This run uses the IHP SG13G2 PDK with a modified .lib file. The gates' delay, capacitance and power values were changed, so the results differ from those of the original IHP SG13G2. The other PDK files (.lef, .gds, wire RC) are unchanged.

**src/rtl/shift_restore.sv**
```systemverilog
// shift_restore: walks a forward-shifted/rotated word back by the same amount,
// moving at most STEP positions per cycle between two valid/ready handshakes.

module cnt_bits #(
  parameter int WIDTH = 4,
  parameter int OUT_W = 3,
  parameter bit ACT   = 1'b1
) (
  input  logic [WIDTH-1:0] in,
  output logic [OUT_W-1:0] count
);
  assign count = OUT_W'($countones(ACT ? in : ~in));
endmodule

module shift_restore #(
  parameter bit BIT_VEC  = 1'b1,
  parameter bit ROTATE   = 1'b0,
  parameter bit TO_RIGHT = 1'b0,
  parameter int DATA     = 8,
  parameter int SHAMT    = 4,
  parameter bit ACT      = 1'b1,
  parameter int STEP     = 1
) (
  input  logic             clk,
  input  logic             reset_,
  input  logic             in_valid,
  output logic             in_ready,
  input  logic [DATA-1:0]  in,
  input  logic [SHAMT-1:0] shamt,
  output logic             out_valid,
  input  logic             out_ready,
  output logic [DATA-1:0]  out,
  output logic             busy
);
  localparam int SNUM      = BIT_VEC ? $clog2(SHAMT) + 1 : SHAMT;
  localparam int CW        = $clog2(DATA + 1);
  localparam int RW        = (CW > SNUM) ? CW : SNUM;
  localparam int KW        = $clog2(STEP + 1);
  localparam bit DATA_POW2 = (DATA & (DATA - 1)) == 0;

  typedef enum logic [1:0] {IDLE, RUN, DONE} state_t;

  state_t          state_reg, state_next;
  logic [DATA-1:0] data_reg, data_next;
  logic [RW-1:0]   rem_reg, rem_next;

  logic [SNUM-1:0] amount;
  logic [RW-1:0]   amt_ext;
  logic [RW-1:0]   eff;
  logic [KW-1:0]   k;
  logic [DATA-1:0] fill;
  logic [DATA-1:0] step_data;

  generate
    if (BIT_VEC) begin : g_vec
      cnt_bits #(
        .WIDTH (SHAMT),
        .OUT_W (SNUM),
        .ACT   (ACT)
      ) u_cnt (
        .in    (shamt),
        .count (amount)
      );
    end else begin : g_idx
      assign amount = shamt;
    end
  endgenerate

  assign amt_ext = RW'(amount);

  // Rotates by a multiple of a power-of-two width are identities, so only the
  // residue is walked; other widths simply iterate the full amount.
  always_comb begin
    eff = amt_ext;
    if (ROTATE) begin
      if (DATA_POW2) eff = amt_ext & RW'(DATA - 1);
    end else if (amt_ext > RW'(DATA)) begin
      eff = RW'(DATA);
    end
  end

  // The shifter only needs to span 0..STEP, so k is kept narrow.
  assign k         = (rem_reg < RW'(STEP)) ? KW'(rem_reg) : KW'(STEP);
  assign fill      = ROTATE ? data_reg : '0;
  assign step_data = TO_RIGHT ? DATA'(({data_reg, fill} << k) >> DATA)
                              : DATA'({fill, data_reg} >> k);

  always_ff @(posedge clk or negedge reset_) begin
    if (!reset_) begin
      state_reg <= IDLE;
      data_reg  <= '0;
      rem_reg   <= '0;
    end else begin
      state_reg <= state_next;
      data_reg  <= data_next;
      rem_reg   <= rem_next;
    end
  end

  always_comb begin
    state_next = state_reg;
    data_next  = data_reg;
    rem_next   = rem_reg;
    in_ready   = 1'b0;
    out_valid  = 1'b0;
    case (state_reg)
      IDLE: begin
        in_ready = 1'b1;
        if (in_valid) begin
          data_next  = in;
          rem_next   = eff;
          state_next = (eff != '0) ? RUN : DONE;
        end
      end
      RUN: begin
        data_next = step_data;
        rem_next  = rem_reg - RW'(k);
        if (rem_reg == RW'(k)) state_next = DONE;
      end
      DONE: begin
        out_valid = 1'b1;
        if (out_ready) state_next = IDLE;
      end
      default: state_next = IDLE;
    endcase
  end

  assign out  = data_reg;
  assign busy = (state_reg != IDLE);

endmodule

```
**config.mk**
```make
export PLATFORM = ihp-sg13g2
export DESIGN_NAME = shift_restore
export DESIGN_NICKNAME = d
export VERILOG_FILES = /design/src/rtl/shift_restore.sv
export SDC_FILE = /design/constraint.sdc
export NUM_CORES = 1
export LEC_CHECK = 0
export ABC_AREA = 1
export BUFFER_PORTS_ARGS = -buffer_cell sg13g2_buf_2
export CAP_MARGIN = 25
export CORE_AREA = 20 20 83 86
export DETAILED_ROUTE_END_ITERATION = 6
export DIE_AREA = 0 0 103 106
export LIB_FILES = /design/modified/sg13g2_stdcell_typ_1p20V_25C.lib
export PLACE_DENSITY = 0.64
export SLEW_MARGIN = 20
export SYNTH_ARGS = -nofsm -noshare
export SYNTH_HDL_FRONTEND = slang
export SYNTH_SLANG_ARGS = --single-unit
```
**constraint.sdc**
```tcl
create_clock -name clk -period 0.9 [get_ports clk]
set_input_delay 0.09 -clock clk [delete_from_list [all_inputs] [get_ports clk]]
set_output_delay 0.09 -clock clk [all_outputs]
set_load 0.02 [all_outputs]
```
**ihp-sg13g2_excerpts/config.mk**
```make
# From ihp-sg13g2/config.mk (excerpt)
# A value set with ?= is a default, which the design's own settings replace.
export DONT_USE_CELLS += \
sg13g2_lgcp_1 \
sg13g2_sighold \
sg13g2_slgcp_1 \
sg13g2_dfrbp_2
export MIN_ROUTING_LAYER    ?= Metal2
export MAX_ROUTING_LAYER    ?= Metal5
```
**ihp-sg13g2_excerpts/tech.lef**
```lef
# From ihp-sg13g2/lef/sg13g2_tech.lef (excerpt)
LAYER Metal2
  TYPE ROUTING ;
  DIRECTION VERTICAL ;
  PITCH 0.48 ;
  WIDTH 0.20 ;
END Metal2
LAYER Metal3
  TYPE ROUTING ;
  DIRECTION HORIZONTAL ;
  PITCH 0.42 ;
  WIDTH 0.20 ;
END Metal3
LAYER Metal4
  TYPE ROUTING ;
  DIRECTION VERTICAL ;
  PITCH 0.48 ;
  WIDTH 0.20 ;
END Metal4
LAYER Metal5
  TYPE ROUTING ;
  DIRECTION HORIZONTAL ;
  PITCH 0.42 ;
  WIDTH 0.20 ;
END Metal5
# From ihp-sg13g2/lef/sg13g2_stdcell.lef (excerpt)
SITE CoreSite
  CLASS CORE ;
  SIZE 0.48 BY 3.78 ;
END CoreSite
```
**ihp-sg13g2_excerpts/setRC.tcl**
```tcl
# From ihp-sg13g2/setRC.tcl (excerpt)
# kohm/um and pF/um, for estimates until the routed wires are extracted.
set_layer_rc -layer Metal2 -resistance 2.53519E-03 -capacitance 1.69121E-04
set_layer_rc -layer Metal3 -resistance 1.54329E-03 -capacitance 1.82832E-04
set_layer_rc -layer Metal4 -resistance 6.31424E-04 -capacitance 1.66454E-04
set_layer_rc -layer Metal5 -resistance 6.84051E-04 -capacitance 8.57431E-05
set_wire_rc -signal -resistance 2.07259E-03 -capacitance 1.73072E-04
set_wire_rc -clock -resistance 2.48603E-03 -capacitance 1.44812E-04
```
**ihp-sg13g2_excerpts/modified/cells.lib**
```liberty
/* modified .lib (not the original values) */
/* Excerpt of the modified library that the flow read. Cells: for some kinds of gate, the type with
   the most instances after synthesis of run 1. Some cells of the worst setup path after synthesis
   of run 1 are included. Delay tables are given for some arcs of that path, cut to the rows and
   columns near its slews and loads. The other tables are samples, cut to their first index points.
   Other cells, attributes and tables are omitted. */
/* /design/modified/sg13g2_stdcell_typ_1p20V_25C.lib (modified) */
library (sg13g2_stdcell_typ_1p20V_25C) {
  delay_model : table_lookup;
  capacitive_load_unit (1,pf);
  leakage_power_unit : "1pW";
  time_unit : "1ns";
  voltage_unit : "1V";
  input_threshold_pct_fall : 50;
  input_threshold_pct_rise : 50;
  nom_voltage : 1.2;
  output_threshold_pct_fall : 50;
  output_threshold_pct_rise : 50;
  slew_lower_threshold_pct_fall : 20;
  slew_lower_threshold_pct_rise : 20;
  slew_upper_threshold_pct_fall : 80;
  slew_upper_threshold_pct_rise : 80;
  power_lut_template (POWER_7x7ds1) {
    variable_1 : input_transition_time;
    variable_2 : total_output_net_capacitance;
  }
  lu_table_template (TIMING_DELAY_7x7ds1) {
    variable_1 : input_net_transition;
    variable_2 : total_output_net_capacitance;
  }
  power_lut_template (passive_POWER_7x1ds1) {
    variable_1 : input_transition_time;
  }
  cell (sg13g2_a21oi_1) {
    area : 9.072;
    cell_leakage_power : 113.332;
    pin (Y) {
      direction : "output";
      function : "!((A1*A2)+B1)";
      internal_power () {
        related_pin : "B1";
        rise_power (POWER_7x7ds1) {
          index_1 ("0.0186, 0.0966, 0.174");
          index_2 ("0.001, 0.0234, 0.039");
          values ( \
            "0.00339536, 0.00407281, 0.00401031", \
            "0.00330536, 0.00369602, 0.00376873", \
            "0.00353852, 0.00358012, 0.00367021" \
          );
        }
      }
    }
    pin (A1) {
      direction : "input";
      capacitance : 0.00367698;
    }
    pin (A2) {
      direction : "input";
      capacitance : 0.00372038;
    }
    pin (B1) {
      direction : "input";
      capacitance : 0.00351151;
    }
  }
  cell (sg13g2_a21oi_2) {
    area : 14.5152;
    pin (Y) {
      direction : "output";
      function : "!((A1*A2)+B1)";
      timing () {
        related_pin : "A1";
        timing_sense : negative_unate;
        timing_type : combinational;
        cell_fall (TIMING_DELAY_7x7ds1) {
          index_1 ("0.0186, 0.0966, 0.174");
          index_2 ("0.001, 0.0468");
          values ( \
            "0.0281537, 0.104231", \
            "0.0497046, 0.137015", \
            "0.0629189, 0.165741" \
          );
        }
      }
    }
    pin (A1) {
      direction : "input";
      capacitance : 0.00709191;
    }
    pin (A2) {
      direction : "input";
      capacitance : 0.00741794;
    }
    pin (B1) {
      direction : "input";
      capacitance : 0.00688093;
    }
  }
  cell (sg13g2_buf_8) {
    area : 23.5872;
    cell_leakage_power : 526.444;
    pin (X) {
      direction : "output";
      function : "A";
      timing () {
        related_pin : "A";
        timing_sense : positive_unate;
        timing_type : combinational;
        cell_fall (TIMING_DELAY_7x7ds1) {
          index_1 ("0.0186, 0.0966, 0.174");
          index_2 ("0.001, 0.1872, 0.312");
          values ( \
            "0.0718665, 0.146586, 0.187304", \
            "0.114226, 0.190324, 0.231111", \
            "0.142428, 0.220994, 0.261798" \
          );
        }
      }
    }
    pin (A) {
      direction : "input";
      capacitance : 0.00839446;
    }
  }
  cell (sg13g2_dfrbpq_1) {
    area : 48.9888;
    cell_leakage_power : 648.355;
    pin (Q) {
      direction : "output";
      function : "IQ";
      timing () {
        related_pin : "CLK";
        timing_sense : non_unate;
        timing_type : rising_edge;
        cell_fall (TIMING_DELAY_7x7ds1) {
          index_1 ("0.0186, 0.0966");
          index_2 ("0.001, 0.0234, 0.039");
          values ( \
            "0.0971996, 0.131744, 0.153551", \
            "0.120893, 0.155517, 0.17741" \
          );
        }
      }
    }
    pin (CLK) {
      direction : "input";
      capacitance : 0.00304665;
      internal_power () {
        rise_power (passive_POWER_7x1ds1) {
          index_1 ("0.0186, 0.0966");
          values ( \
            "0.0177853, 0.0171634" \
          );
        }
      }
    }
    pin (D) {
      direction : "input";
      capacitance : 0.00156158;
    }
    pin (RESET_B) {
      direction : "input";
      capacitance : 0.00559533;
    }
    ff (IQ,IQN) {
      clear : "RESET_B'";
      clocked_on : "CLK";
      next_state : "D";
    }
  }
  cell (sg13g2_inv_1) {
    area : 5.4432;
    cell_leakage_power : 59.223;
    pin (Y) {
      direction : "output";
      function : "!(A)";
      internal_power () {
        related_pin : "A";
        rise_power (POWER_7x7ds1) {
          index_1 ("0.0186, 0.0966, 0.174");
          index_2 ("0.001, 0.0234, 0.039");
          values ( \
            "0.00224719, 0.00288974, 0.00288091", \
            "0.00224652, 0.00253206, 0.00264551", \
            "0.00251807, 0.00244962, 0.00251816" \
          );
        }
      }
    }
    pin (A) {
      direction : "input";
      capacitance : 0.00306817;
    }
  }
  cell (sg13g2_inv_2) {
    area : 7.2576;
    pin (Y) {
      direction : "output";
      function : "!(A)";
      timing () {
        related_pin : "A";
        timing_sense : negative_unate;
        timing_type : combinational;
        cell_rise (TIMING_DELAY_7x7ds1) {
          index_1 ("0.0966, 0.174");
          index_2 ("0.001, 0.0468, 0.078");
          values ( \
            "0.0252476, 0.095037, 0.128773", \
            "0.0309949, 0.120079, 0.157863" \
          );
        }
      }
    }
    pin (A) {
      direction : "input";
      capacitance : 0.00607212;
    }
  }
  cell (sg13g2_nand2_1) {
    area : 7.2576;
    cell_leakage_power : 51.1847;
    pin (Y) {
      direction : "output";
      function : "!(A*B)";
    }
    pin (A) {
      direction : "input";
      capacitance : 0.00285707;
    }
    pin (B) {
      direction : "input";
      capacitance : 0.00294834;
    }
  }
  cell (sg13g2_nand2_2) {
    area : 10.8864;
    pin (Y) {
      direction : "output";
      function : "!(A*B)";
      timing () {
        related_pin : "A";
        timing_sense : negative_unate;
        timing_type : combinational;
        cell_fall (TIMING_DELAY_7x7ds1) {
          index_1 ("0.0966, 0.174");
          index_2 ("0.001, 0.0468");
          values ( \
            "0.0569371, 0.198765", \
            "0.0707375, 0.240836" \
          );
        }
      }
    }
    pin (A) {
      direction : "input";
      capacitance : 0.0055357;
    }
    pin (B) {
      direction : "input";
      capacitance : 0.005656;
    }
  }
  cell (sg13g2_nor2_1) {
    area : 7.2576;
    cell_leakage_power : 76.2896;
    pin (Y) {
      direction : "output";
      function : "!(A+B)";
    }
    pin (A) {
      direction : "input";
      capacitance : 0.00325353;
    }
    pin (B) {
      direction : "input";
      capacitance : 0.00312339;
    }
  }
  cell (sg13g2_nor2_2) {
    area : 10.8864;
    pin (Y) {
      direction : "output";
      function : "!(A+B)";
      timing () {
        related_pin : "B";
        timing_sense : negative_unate;
        timing_type : combinational;
        cell_rise (TIMING_DELAY_7x7ds1) {
          index_1 ("0.0186, 0.0966");
          index_2 ("0.001, 0.0234");
          values ( \
            "0.0360306, 0.115208", \
            "0.0598385, 0.154561" \
          );
        }
      }
    }
    pin (A) {
      direction : "input";
      capacitance : 0.00620955;
    }
    pin (B) {
      direction : "input";
      capacitance : 0.00599662;
    }
  }
  cell (sg13g2_o21ai_1) {
    area : 9.072;
    cell_leakage_power : 150.702;
    pin (Y) {
      direction : "output";
      function : "!((A1+A2)*B1)";
      timing () {
        related_pin : "A1";
        timing_sense : negative_unate;
        timing_type : combinational;
        cell_rise (TIMING_DELAY_7x7ds1) {
          index_1 ("0.0186, 0.0966");
          index_2 ("0.001, 0.0234, 0.039");
          values ( \
            "0.0675099, 0.225863, 0.334294", \
            "0.0963018, 0.258592, 0.367309" \
          );
        }
      }
    }
    pin (A1) {
      direction : "input";
      capacitance : 0.00354013;
    }
    pin (A2) {
      direction : "input";
      capacitance : 0.00350763;
    }
    pin (B1) {
      direction : "input";
      capacitance : 0.00337011;
    }
  }
  cell (sg13g2_xnor2_1) {
    area : 14.5152;
    cell_leakage_power : 237.616;
    pin (Y) {
      direction : "output";
      function : "!(A^B)";
      timing () {
        related_pin : "A";
        timing_sense : non_unate;
        timing_type : combinational;
        cell_rise (TIMING_DELAY_7x7ds1) {
          index_1 ("0.0186, 0.0966");
          index_2 ("0.001, 0.0234, 0.039");
          values ( \
            "0.0473246, 0.162181, 0.240422", \
            "0.0712859, 0.190167, 0.268725" \
          );
        }
      }
    }
    pin (A) {
      direction : "input";
      capacitance : 0.00539692;
    }
    pin (B) {
      direction : "input";
      capacitance : 0.00488478;
    }
  }
}
```
(results with the modified .lib)
Cells and area after synthesis of run 1, for the excerpt's cell types:

Cells by type
* inv_1: number 23, area 125.2 um2
* a21oi_1: number 19, area 172.4 um2
* dfrbpq_1: number 14, area 685.8 um2
* nor2_1: number 13, area 94.3 um2
* nand2_1: number 9, area 65.3 um2
* nor2_2: number 3, area 32.7 um2
* a21oi_2: number 2, area 29.0 um2
* xnor2_1: number 2, area 29.0 um2
* o21ai_1: number 2, area 18.1 um2
* inv_2: number 2, area 14.5 um2
* buf_8: number 1, area 23.6 um2
* nand2_2: number 1, area 10.9 um2
* types not in the excerpt (6): number 21, area 224.7 um2
* total: number 112, area 1525.6 um2

Worst setup path after synthesis of run 1, arc by arc:

OpenSTA, ideal clock, no wires.

* kind: register -> register
* clock arrival at the launching flip-flop: 0.0000 ns

Arc by arc
* dfrbpq_1: pins CLK->Q, edges rise->fall, input slew 0.0000 ns, output load 0.0158 pF, cell delay 0.1143 ns
* nor3_2: pins A->Y, edges fall->rise, input slew 0.0358 ns, output load 0.0088 pF, cell delay 0.1281 ns
* nand2_2: pins A->Y, edges rise->fall, input slew 0.1073 ns, output load 0.0312 pF, cell delay 0.1548 ns
* inv_2: pins A->Y, edges fall->rise, input slew 0.1318 ns, output load 0.0070 pF, cell delay 0.0382 ns
* a21oi_2: pins A1->Y, edges rise->fall, input slew 0.0310 ns, output load 0.0235 pF, cell delay 0.0698 ns
* buf_8: pins A->X, edges fall->fall, input slew 0.0684 ns, output load 0.0410 pF, cell delay 0.1151 ns
* nor2_2: pins B->Y, edges fall->rise, input slew 0.0368 ns, output load 0.0036 pF, cell delay 0.0512 ns
* a21oi_1: pins B1->Y, edges rise->fall, input slew 0.0429 ns, output load 0.0016 pF, cell delay 0.0238 ns

* data arrival time: 0.6954 ns
* required time: 0.8241 ns
* setup slack: 0.1287 ns

(results with the modified .lib)
==> key figures, run 1 <==
Routing
  – Total Routed Length: 3060 um
  – DRT iter0 DRCs: 47
  – Vias: just over 800
  – Vias per Instance: roughly 5.5
  – First-pass DRT Iterations: 3
  – Wirelength per Cell: between 20 and 25 um
  – Detail Route Antenna Nets: 0
  – # DRC: 0

Synth
  – Distinct cells, synth: 18
  – Syn_area_per_cell: 13.6 um2
  – Area leader, netlist: dfrbpq_1
  – Share of the synthesized area in the top cell type: between 40% and 50%
  – Top FF cell, synth: dfrbpq_1
  – Commonest cells post-synth: inv_1 (23), a21oi_1 (19), dfrbpq_1 (14), nor2_1 (13), nand2_1 (9)
  – Sequential cell area fraction in the yosys report: approximately 45%
  – Synth Warn #: 1
  – Most frequent cell after synthesis: inv_1
  – Post-Syn Area: around 1500 um2
  – Yosys reg bits: 14
  – Net Count, Synth: roughly 130
  – Post-synthesis instance total: 112
  – Top cells by area, synth: dfrbpq_1 (45%), a21oi_1 (11%), inv_1 (8.2%)

Timing
  – Worst-Margin Slew: 0.183 ns
  – F_max: roughly 1200 MHz
  – Max-fanout violation count: 0
  – Fin crit share: a little over 90%
  – Final Max Slew Viols: 0
  – Final setup vio count: 0
  – Time the worst path needs with I/O delays and setup: between 0.8 and 0.9 ns
  – Setup Total Neg Slack: 0 ns
  – Slew headroom: ~93%
  – Final Hold Fails: 0
  – RSZ-0062 raised after global routing: yes
  – Clk_skew: a little under 0.006 ns

Global routing
  – First-pass GRT wire length: between 4000 and 5000 um
  – Largest net degree at the start of global routing: 9
  – Vias in the first global route: roughly 810
  – GR Overflow Total: 0
  – Initial antenna violation count: 0
  – Total track usage: 4.03%

Cells and area
  – Antenna diode count: 0
  – Filler cells: 231
  – Share of post-route cells with drive strength above 1: ~30%
  – Fin nets: between 150 and 200
  – Largest register FFs: 8
  – Synthesis-to-layout area growth: 22.0%
  – Final non-filler cell total: roughly 150

Worst setup path
  – Worst EP required: between 1 and 1.5 ns
  – Worst path arrival time: ~0.95 ns
  – Crit path max fanout: 6
  – Crit end category: flop
  – Worst setup path class: flop to flop
  – Reg2Reg Depth: 7
  – CP startpoint kind: flop
  – R2r setup slk: 0.08 ns

Job
  – Max cap viols: 0

Clocking
  – CTS Sinks: 14
  – Clk Latency, worst-skew pair: 0.21 ns
  – Cts bufs inserted: 3
  – CTS max path bufs: 2
  – CTS tree: done
  – Clock slew at reported path FFs: about 0.10 ns
  – H-tree levels: 1
  – CTS root buffer: buf_2
  – # hold bufs at CTS: 0

Die
  – Die ar.: about 11,000 um2
  – Starting Density: approximately two fifths
  – Core area: roughly 3800 um2
  – Die H: around 110 um
  – # Taps: 0
  – Row Count: 16
  – I/O Pins: 27
  – Die X: ~100 um

Worst hold path
  – Hold/Removal Path Class: input port to flop
  – Hold path depth: 4

Placement
  – IO Port Bufs: 26
  – Dpl hpwl: approximately 2500 um
  – Gpl congestion: 0.484
  – Dpl cells: 144

Power
  – Pleak: about 0.16 uW
  – P per Cell Area: roughly 2300 nW/um2
  – Worst vdd ir: between 0.015 and 0.02 V

Status
  – Outcome: finished, final reports clean
## area by class of cell
class                      count  area (um2)  area share [%]
timing repair buffer          36         343            18.4
inverter                      25         140            7.50
sequential                    14         686            36.8
clock buffer                   3        27.2            1.46
multi-input combinational     71         666            35.8
## cells by family after synthesis
logic type	after synthesis	synth area share (%)
simple gates	38	21.4
compound gates	31	20.1
buf+inv	27	11.7
flops	14	45.0
xor+xnor	2	1.90
## worst max-delay path, stage by stage, from the launching register on
cell      delay [ns]
dfrbpq_1        0.16
inv_1           0.07
a21oi_2         0.10
inv_1           0.06
a21oi_2         0.11
buf_2           0.15
nor2_2          0.04
a21oi_1         0.05
## metal layers
layer   vias up  track usage, %  routed length, um
Metal4        0               0                  8
Metal5        -               0                  0
Metal1      448               -                  -
Metal3        4            6.22               1290
Metal2      368            10.5               1760
## cell usage in the layout (no fill, tap or decap), drive strengths merged
cell type,instances
buf,39
inv,25
a21oi,21
nor2,16
dfrbpq,14
nand2,10
a22oi,8
nor2b,6
nand4,4
xnor2,2
o21ai,2
nor3,1
nand3,1
## worst paths after layout
path                         startpoint           end
setup / recovery           state_reg[0]        out[0]
hold / removal                out_ready  state_reg[1]
min in group asynchronous        reset_    rem_reg[0]
setup reg to reg           state_reg[0]        out[0]
max in group asynchronous        reset_        out[1]
hold reg to reg              rem_reg[3]    rem_reg[3]
## report_power, final
| group | switching (uW) | total, uW | internal, uW |
|---|---|---|---|
| Clock | 136 | 268 | 133 |
| Combinational | 819 | 1870 | 1050 |
| Sequential | 152 | 2150 | 1990 |
## metrics by stage
step	total power (uW)	worst slack, ns	hold WS [ns]	area, um2	utilization, %
after global routing	4490	-0.000481	0.0321	1860	49.3
final	4280	0.0822	0.0526	1860	49.3
after floorplan	3390	0.129	0.151	1530	-
after detailed placement	3970	0.0838	0.191	1810	47.9
after global placement	3950	0.0924	0.189	1810	47.9
after CTS	4210	0.0419	0.0381	1830	48.6
## repair_timing
action / in CTS / in global routing
gates resized for setup: 0 / 4
setup buffers: 0 / 2
setup endpoints to repair: 0 / 6
No activity file was read; power rests on OpenSTA's default activity.
==> run 2, diff against run 1 <==
--- a/config.mk
+++ b/config.mk
@@ -13,6 +13,7 @@
 export DIE_AREA = 0 0 103 106
 export LIB_FILES = /design/modified/sg13g2_stdcell_typ_1p20V_25C.lib
 export PLACE_DENSITY = 0.64
+export REMOVE_ABC_BUFFERS = 1
 export SLEW_MARGIN = 20
 export SYNTH_ARGS = -nofsm -noshare
 export SYNTH_HDL_FRONTEND = slang
(results with the modified .lib)
==> run 2 against run 1 <==
Hold slack better by 0.0058 ns. Sequential share of layout area up 0.18 points. Sequential cell count unchanged. Largest cell class unchanged.
==> key figures, run 2 (synthesis gave the netlist of run 1 again) <==
Worst setup path
  – CP delay by family, top: simple AND/OR/NAND/NOR gates
  – Critical path, cell by cell: inv_1, nor2_2, buf_2, nand4_1, a21oi_1, nor2_1
  – Crit end category: flop
  – Crit path max fanout: 4 (-2)
  – Worst EP required: 1.03 ns (about the same)
  – Crit path buf inv count: 2 (-1)
  – Worst setup path class: flop to flop
  – Crit-path max cell delay: 0.16 ns (about the same)
  – Crit-path slowest cell: dfrbpq_1
  – Worst path arrival time: 0.92 ns (-0.03 ns)
  – CP startpoint kind: flop

Timing
  – F_max: 1270 MHz (+3.5%)
  – Max-fanout violation count: 0 (unchanged)
  – Hold slack: 0.0584 ns (+0.00580 ns)
  – Time the worst path needs with I/O delays and setup: 0.790 ns (-0.0277 ns)
  – RSZ-0062 raised after global routing: no
  – Final Max Slew Viols: 0 (unchanged)
  – Slew headroom: 93.2% (+0.47 points)
  – Fin worst setup slack: 0.110 ns (+0.0277 ns)
  – Clk_skew: 0.00661 ns (+0.000706 ns)
  – Setup Total Neg Slack: 0 ns (unchanged)
  – Fin crit share: 87.8% (-3.1 points)
  – Final setup vio count: 0 (unchanged)
  – Worst-Margin Slew: 0.172 ns (-0.0117 ns)
  – Final Hold Fails: 0 (unchanged)

Die
  – Die ar.: 10,900 um2 (unchanged)
  – Die X: 103 um (unchanged)
  – Core area: 3770 um2 (unchanged)
  – Row Count: 16 (unchanged)
  – Die H: 106 um (unchanged)
  – Starting Density: 40.4% (unchanged)
  – # Taps: 0 (unchanged)
  – I/O Pins: 27 (unchanged)

Power
  – Clock share of power: 6.0% (-0.3 points)
  – Post-layout power: 4270 uW (-0.37%)
  – Sequential power share: 50.1% (about the same)
  – Internal: 3180 uW (+0.23%)
  – P per Cell Area: 2300 nW/um2 (+0.12%)
  – Sw power: 1080 uW (-2.1%)
  – Sw Share: 25.4% (-0.44 points)
  – Pleak: 0.155 uW (-1.9%)
  – Combinational power share: 43.9% (+0.2 points)
  – Worst vdd ir: 0.00724 V (-54%)

Placement
  – Gpl congestion: 0.507 (+4.6%)
  – Setup WS pre-CTS: 0.0968 ns (+0.0129 ns)
  – Dpl hpwl: 2480 um (-0.91%)
  – IO Port Bufs: 26 (unchanged)

Routing
  – Wirelength per Cell: 20.1 um (-2.0%)
  – Metal4 routed wirelength: 37 um (+360%)
  – DRT iter0 DRCs: 20 (-57%)
  – First-pass DRT Iterations: 4 (+1)
  – Detail Route Antenna Nets: 0 (unchanged)
  – Vias: 778 (-5.1%)
  – Metal2 wire length: 1600 um (-9.5%)
  – # DRC: 0 (unchanged)
  – Total Routed Length: 2960 um (-3.3%)
  – DR WL Metal3: 1320 um (+2.8%)
  – Vias per Instance: 5.29 (-3.8%)

Clocking
  – Clock slew at reported path FFs: 0.09 ns (about the same)
  – Cts bufs inserted: 3 (unchanged)
  – Setup Fix Bufs, Post-CTS: 0 (unchanged)
  – CTS tree: done
  – CTS Sinks: 14 (unchanged)
  – CTS max path bufs: 2 (unchanged)
  – H-tree levels: 1 (unchanged)
  – CTS root buffer: buf_2
  – Clk Latency, worst-skew pair: 0.20 ns (about the same)

Status
  – Outcome: finished, final reports clean

Global routing
  – First-pass GRT wire length: 4950 um (+2.8%)
  – Total track usage: 4.08% (+0.058 points)
  – GR Overflow Total: 0 (unchanged)
  – Initial antenna violation count: 0 (unchanged)
  – Vias in the first global route: 830 (+2.9%)
  – Largest net degree at the start of global routing: 9 (unchanged)

Cells and area
  – Largest register FFs: 8 (unchanged)
  – Most frequent cells in the layout: buf_2 (31), inv_1 (23), a21oi_1 (19)
  – Fin nets: 165 (-1.2%)
  – Share of post-route cells with drive strength above 1: 29.3% (-0.28 points)
  – Most common cell after layout, fill and taps aside: buf_2
  – Filler cells: 245 (+6.1%)
  – Final design utilization: 49.1% (-0.24 points)
  – Antenna diode count: 0 (unchanged)
  – Synthesis-to-layout area growth: 21.4%

Job
  – Max cap viols: 0 (unchanged)

Worst hold path
  – Hold/Removal Path Class: input port to flop
==> run 2: cell types whose count changed in the layout (fill, tap and decap cells not counted), sizes merged <==
cell / previous run / this run
buf: 39 / 37
==> run 2: cell type report <==
cell class,count,area (um2),share of cell area [%]
Sequential cell,14,686,37.0
Multi-Input combinational cell,71,662,35.7
Timing Repair Buffer,34,337,18.2
Inverter,25,140,7.54
Clock buffer,3,27.2,1.47
==> run 2: power by group through the flow <==
stage          Sequential (uW)  Clock, uW  Combinational (uW)
4_1_cts                   2140        278                1880
5_1_grt                   2170        298                2030
3_3_place_gp              2170          0                1850
3_5_place_dp              2180          0                1870
2_1_floorplan             2250          0                 985
6_report                  2140        257                1870
==> run 2: tightest hold or removal path, stage by stage <==
cell and delay, ns:
buf_2 0.06, inv_1 0.02, a22oi_1 0.06, inv_1 0.02
==> run 2: layer usage <==
metal	vias up	share of wire (%)	global-route usage, %
Metal1	445	-	-
Metal2	329	54	10.4
Metal3	4	45	6.52
Metal4	0	1.3	0
Metal5	-	0	0
==> run 2: worst paths after layout <==
kind / from / slack (ns) / to / cells past startpoint
max: state_reg[0] / 0.11 / rem_reg[2] / 6
min: out_ready / 0.06 / state_reg[1] / 4
max reg2reg: state_reg[0] / 0.11 / rem_reg[2] / 6
min reg2reg: rem_reg[3] / 0.20 / rem_reg[3] / 2
max in group asynchronous: reset_ / 0.59 / out[1] / 2
min in group asynchronous: reset_ / 0.11 / out[0] / 1
==> run 2: per-stage QoR <==
| stage | area (um2) | instances |
|---|---|---|
| 2_1_floorplan | 1490 | 110 |
| 3_3_place_gp | 1820 | 144 |
| 3_5_place_dp | 1820 | 144 |
| 4_1_cts | 1850 | 147 |
| 5_1_grt | 1850 | 147 |
| 6_report | 1850 | 147 |
==> run 2: timing repair <==
action	CTS	global route
setup endpoints to repair	0	1
gates resized for setup	0	1
hold buffers	0	0
==> run 3, diff against run 2 <==
--- a/config.mk
+++ b/config.mk
@@ -6,13 +6,13 @@
 export NUM_CORES = 1
 export LEC_CHECK = 0
 export ABC_AREA = 1
-export BUFFER_PORTS_ARGS = -buffer_cell sg13g2_buf_2
 export CAP_MARGIN = 25
-export CORE_AREA = 20 20 83 86
+export CORE_AREA = 22 22 85 88
 export DETAILED_ROUTE_END_ITERATION = 6
-export DIE_AREA = 0 0 103 106
+export DIE_AREA = 0 0 107 110
+export DONT_BUFFER_PORTS = 1
 export LIB_FILES = /design/modified/sg13g2_stdcell_typ_1p20V_25C.lib
-export PLACE_DENSITY = 0.64
+export PLACE_DENSITY = 0.56
 export REMOVE_ABC_BUFFERS = 1
 export SLEW_MARGIN = 20
 export SYNTH_ARGS = -nofsm -noshare
(results with the modified .lib)
==> run 3 against run 2 <==
The flow now finishes with violations (negative hold slack). Hold slack got worse by 0.059 ns. Wire length increased by 3.0%. Critical path depth increased by 1. Fmax decreased by 3.4%. Sequential share of layout area increased by 2.2 points. Clock power about the same. Clock skew decreased by 0.0058 ns. Design area decreased by 5.6%.
==> key figures, run 3 (synthesis gave the netlist of run 1 again) <==
Status
  – Outcome: finished with violations
  – Failing checks: negative hold slack

Worst hold path
  – Hold/Removal Path Class: input port to flop
  – Hold path depth: 2 (-2)
  – Hold_sp: in_valid
  – WHS Endpoint: out[7]

Timing
  – Slew headroom: 89.1% (-4.1 points)
  – F_max: 1220 MHz (-3.4%)
  – Clk_skew: 0.000756 ns (-0.00585 ns)
  – Hold slack: -0.00102 ns (-0.0594 ns)
  – Final Hold Fails: 1 (+1)
  – Max-fanout violation count: 0 (unchanged)
  – Final setup vio count: 0 (unchanged)
  – Fin crit share: 90.9% (+3.1 points)
  – Final Max Slew Viols: 0 (unchanged)
  – Worst-Margin Slew: 0.273 ns (+0.102 ns)
  – Time the worst path needs with I/O delays and setup: 0.818 ns (+0.0282 ns)

Placement
  – Dpl hpwl: 2450 um (-1.2%)
  – IO Port Bufs: 0 (-100%)
  – Gpl congestion: 0.528 (+4.1%)

Power
  – P per Cell Area: 2290 nW/um2 (-0.65%)
  – Pleak: 0.188 uW (+22%)
  – Worst vdd ir: 0.0264 V (+270%)

Die
  – Row Count: 17 (+1)
  – Die H: 110 um (+3.8%)
  – Starting Density: 37.8% (-2.7 points)
  – Die X: 107 um (+3.9%)
  – # Taps: 0 (unchanged)
  – Die ar.: 11,800 um2 (+7.8%)
  – I/O Pins: 27 (unchanged)
  – Core area: 4040 um2 (+7.1%)

Worst setup path
  – Worst setup path class: flop to flop
  – Reg2reg start: state_reg[0]
  – Crit-path max cell delay: 0.15 ns (about the same)
  – CP startpoint kind: flop
  – Reg2Reg Depth: 7 (+1)
  – Worst path arrival time: 0.94 ns (+0.02 ns)
  – Crit-path slowest cell: dfrbpq_1
  – RR Endpoint: out[1]
  – Critical path, cell by cell: inv_1, nor2_2, inv_2, buf_2, nor2b_1, a22oi_1, a21oi_1
  – Crit path max fanout: 8 (+4)
  – Worst EP required: 1.03 ns (about the same)
  – R2r setup slk: 0.08 ns (-0.03 ns)
  – Crit end category: flop

Routing
  – Metal4 routed wirelength: 13 um (-65%)
  – Vias: 769 (-1.2%)
  – Vias per Instance: 5.74 (+8.4%)
  – Wirelength per Cell: 22.7 um (+13%)
  – Total Routed Length: 3050 um (+3.0%)
  – # DRC: 0 (unchanged)
  – First-pass DRT Iterations: 4 (unchanged)
  – DRT iter0 DRCs: 38 (+90%)
  – DR WL Metal3: 1430 um (+7.9%)
  – Detail Route Antenna Nets: 0 (unchanged)
  – Metal2 wire length: 1610 um (+0.56%)

Cells and area
  – Synthesis-to-layout area growth: 14.6%
  – Share of post-route cells with drive strength above 1: 10.4% (-19 points)
  – Filler cells: 252 (+2.9%)
  – Antenna diode count: 0 (unchanged)
  – Final design utilization: 43.3% (-5.8 points)
  – Largest register FFs: 8 (unchanged)
  – Register area: 686 um2 (unchanged)
  – Fin nets: 152 (-7.9%)
  – Most frequent cells in the layout: inv_1 (23), a21oi_1 (19), dfrbpq_1 (14)
  – Most common cell after layout, fill and taps aside: inv_1
  – Area of the multi-input gates: 662 um2 (unchanged)

Global routing
  – GR Overflow Total: 0 (unchanged)
  – Largest net degree at the start of global routing: 15 (+6)
  – First-pass GRT wire length: 4770 um (-3.5%)
  – Vias in the first global route: 743 (-10%)
  – Initial antenna violation count: 0 (unchanged)
  – Total track usage: 3.75% (-0.34 points)

Clocking
  – CTS max path bufs: 2 (unchanged)
  – H-tree levels: 1 (unchanged)
  – CTS root buffer: buf_2
  – Cts bufs inserted: 3 (unchanged)
  – Clock slew at reported path FFs: 0.09 ns (about the same)
  – Clk Latency, worst-skew pair: 0.20 ns (about the same)
  – CTS Sinks: 14 (unchanged)
  – CTS tree: done

Job
  – Max cap viols: 0 (unchanged)
run 3: changes by cell type in the layout (fill, tap and decap cells not counted):
| cell | previous run | this run |
|---|---|---|
| buf_1 | 3 | 12 |
| buf_4 | 1 | 0 |
| buf_2 | 31 | 4 |
| dlygate4sd3_1 | 0 | 7 |
| buf_8 | 2 | 1 |
run 3: where the power goes:
group          internal [uW]  switching (uW)
clock                    132             123
combinational            797             684
sequential              2000             269
run 3: routing by layer:
metal   global-route usage, %  share of wire (%)  up-vias
Metal3                   6.18                 47        6
Metal2                   9.11                 53      345
Metal1                      -                  -      418
Metal5                      0                  0        -
Metal4                      0               0.43        0
run 3: worst max-delay path by stage:
stage               cells after the start  slack [ns]     end         start
finish                                  7        0.08  out[1]  state_reg[0]
global route                            7      -0.004  out[1]  state_reg[0]
floorplan                               6        0.13  out[1]    rem_reg[1]
global placement                        7        0.11  out[6]  state_reg[0]
CTS                                     7        0.06  out[6]  state_reg[0]
detailed placement                      7        0.08  out[6]  state_reg[0]
run 3: repair_timing:
action                                  in CTS  in global routing
hold endpoints to repair                    17                  3
endpoints found under the setup margin       0                  5
resized for setup                            0                  1
setup buffers                                0                  3
hold buffers                                 4                  3
run 3: worst max-delay path: cells and delay by family (launching register included):
family	cells	cell delay, ns
buf+inv	3	0.26
compound gates	2	0.15
flops	1	0.15
simple gates	2	0.18
run 3: layout make-up:
type,instances,area share [%]
clock buffer,3,1.56
inverter,25,7.99
multi-input combinational,71,37.9
sequential,14,39.2
timing repair buffer,21,13.4
run 3: stage by stage:
step | instances | setup TNS (ns) | setup WS (ns) | instance area (um2) | power, uW
2_1_floorplan | 110 | 0 | 0.131 | 1490 | 3240
3_3_place_gp | 119 | 0 | 0.112 | 1570 | 3650
3_5_place_dp | 119 | 0 | 0.0764 | 1570 | 3680
4_1_cts | 126 | 0 | 0.0557 | 1660 | 3940
5_1_grt | 134 | -0.00441 | -0.00441 | 1750 | 4220
6_report | 134 | 0 | 0.0816 | 1750 | 4000
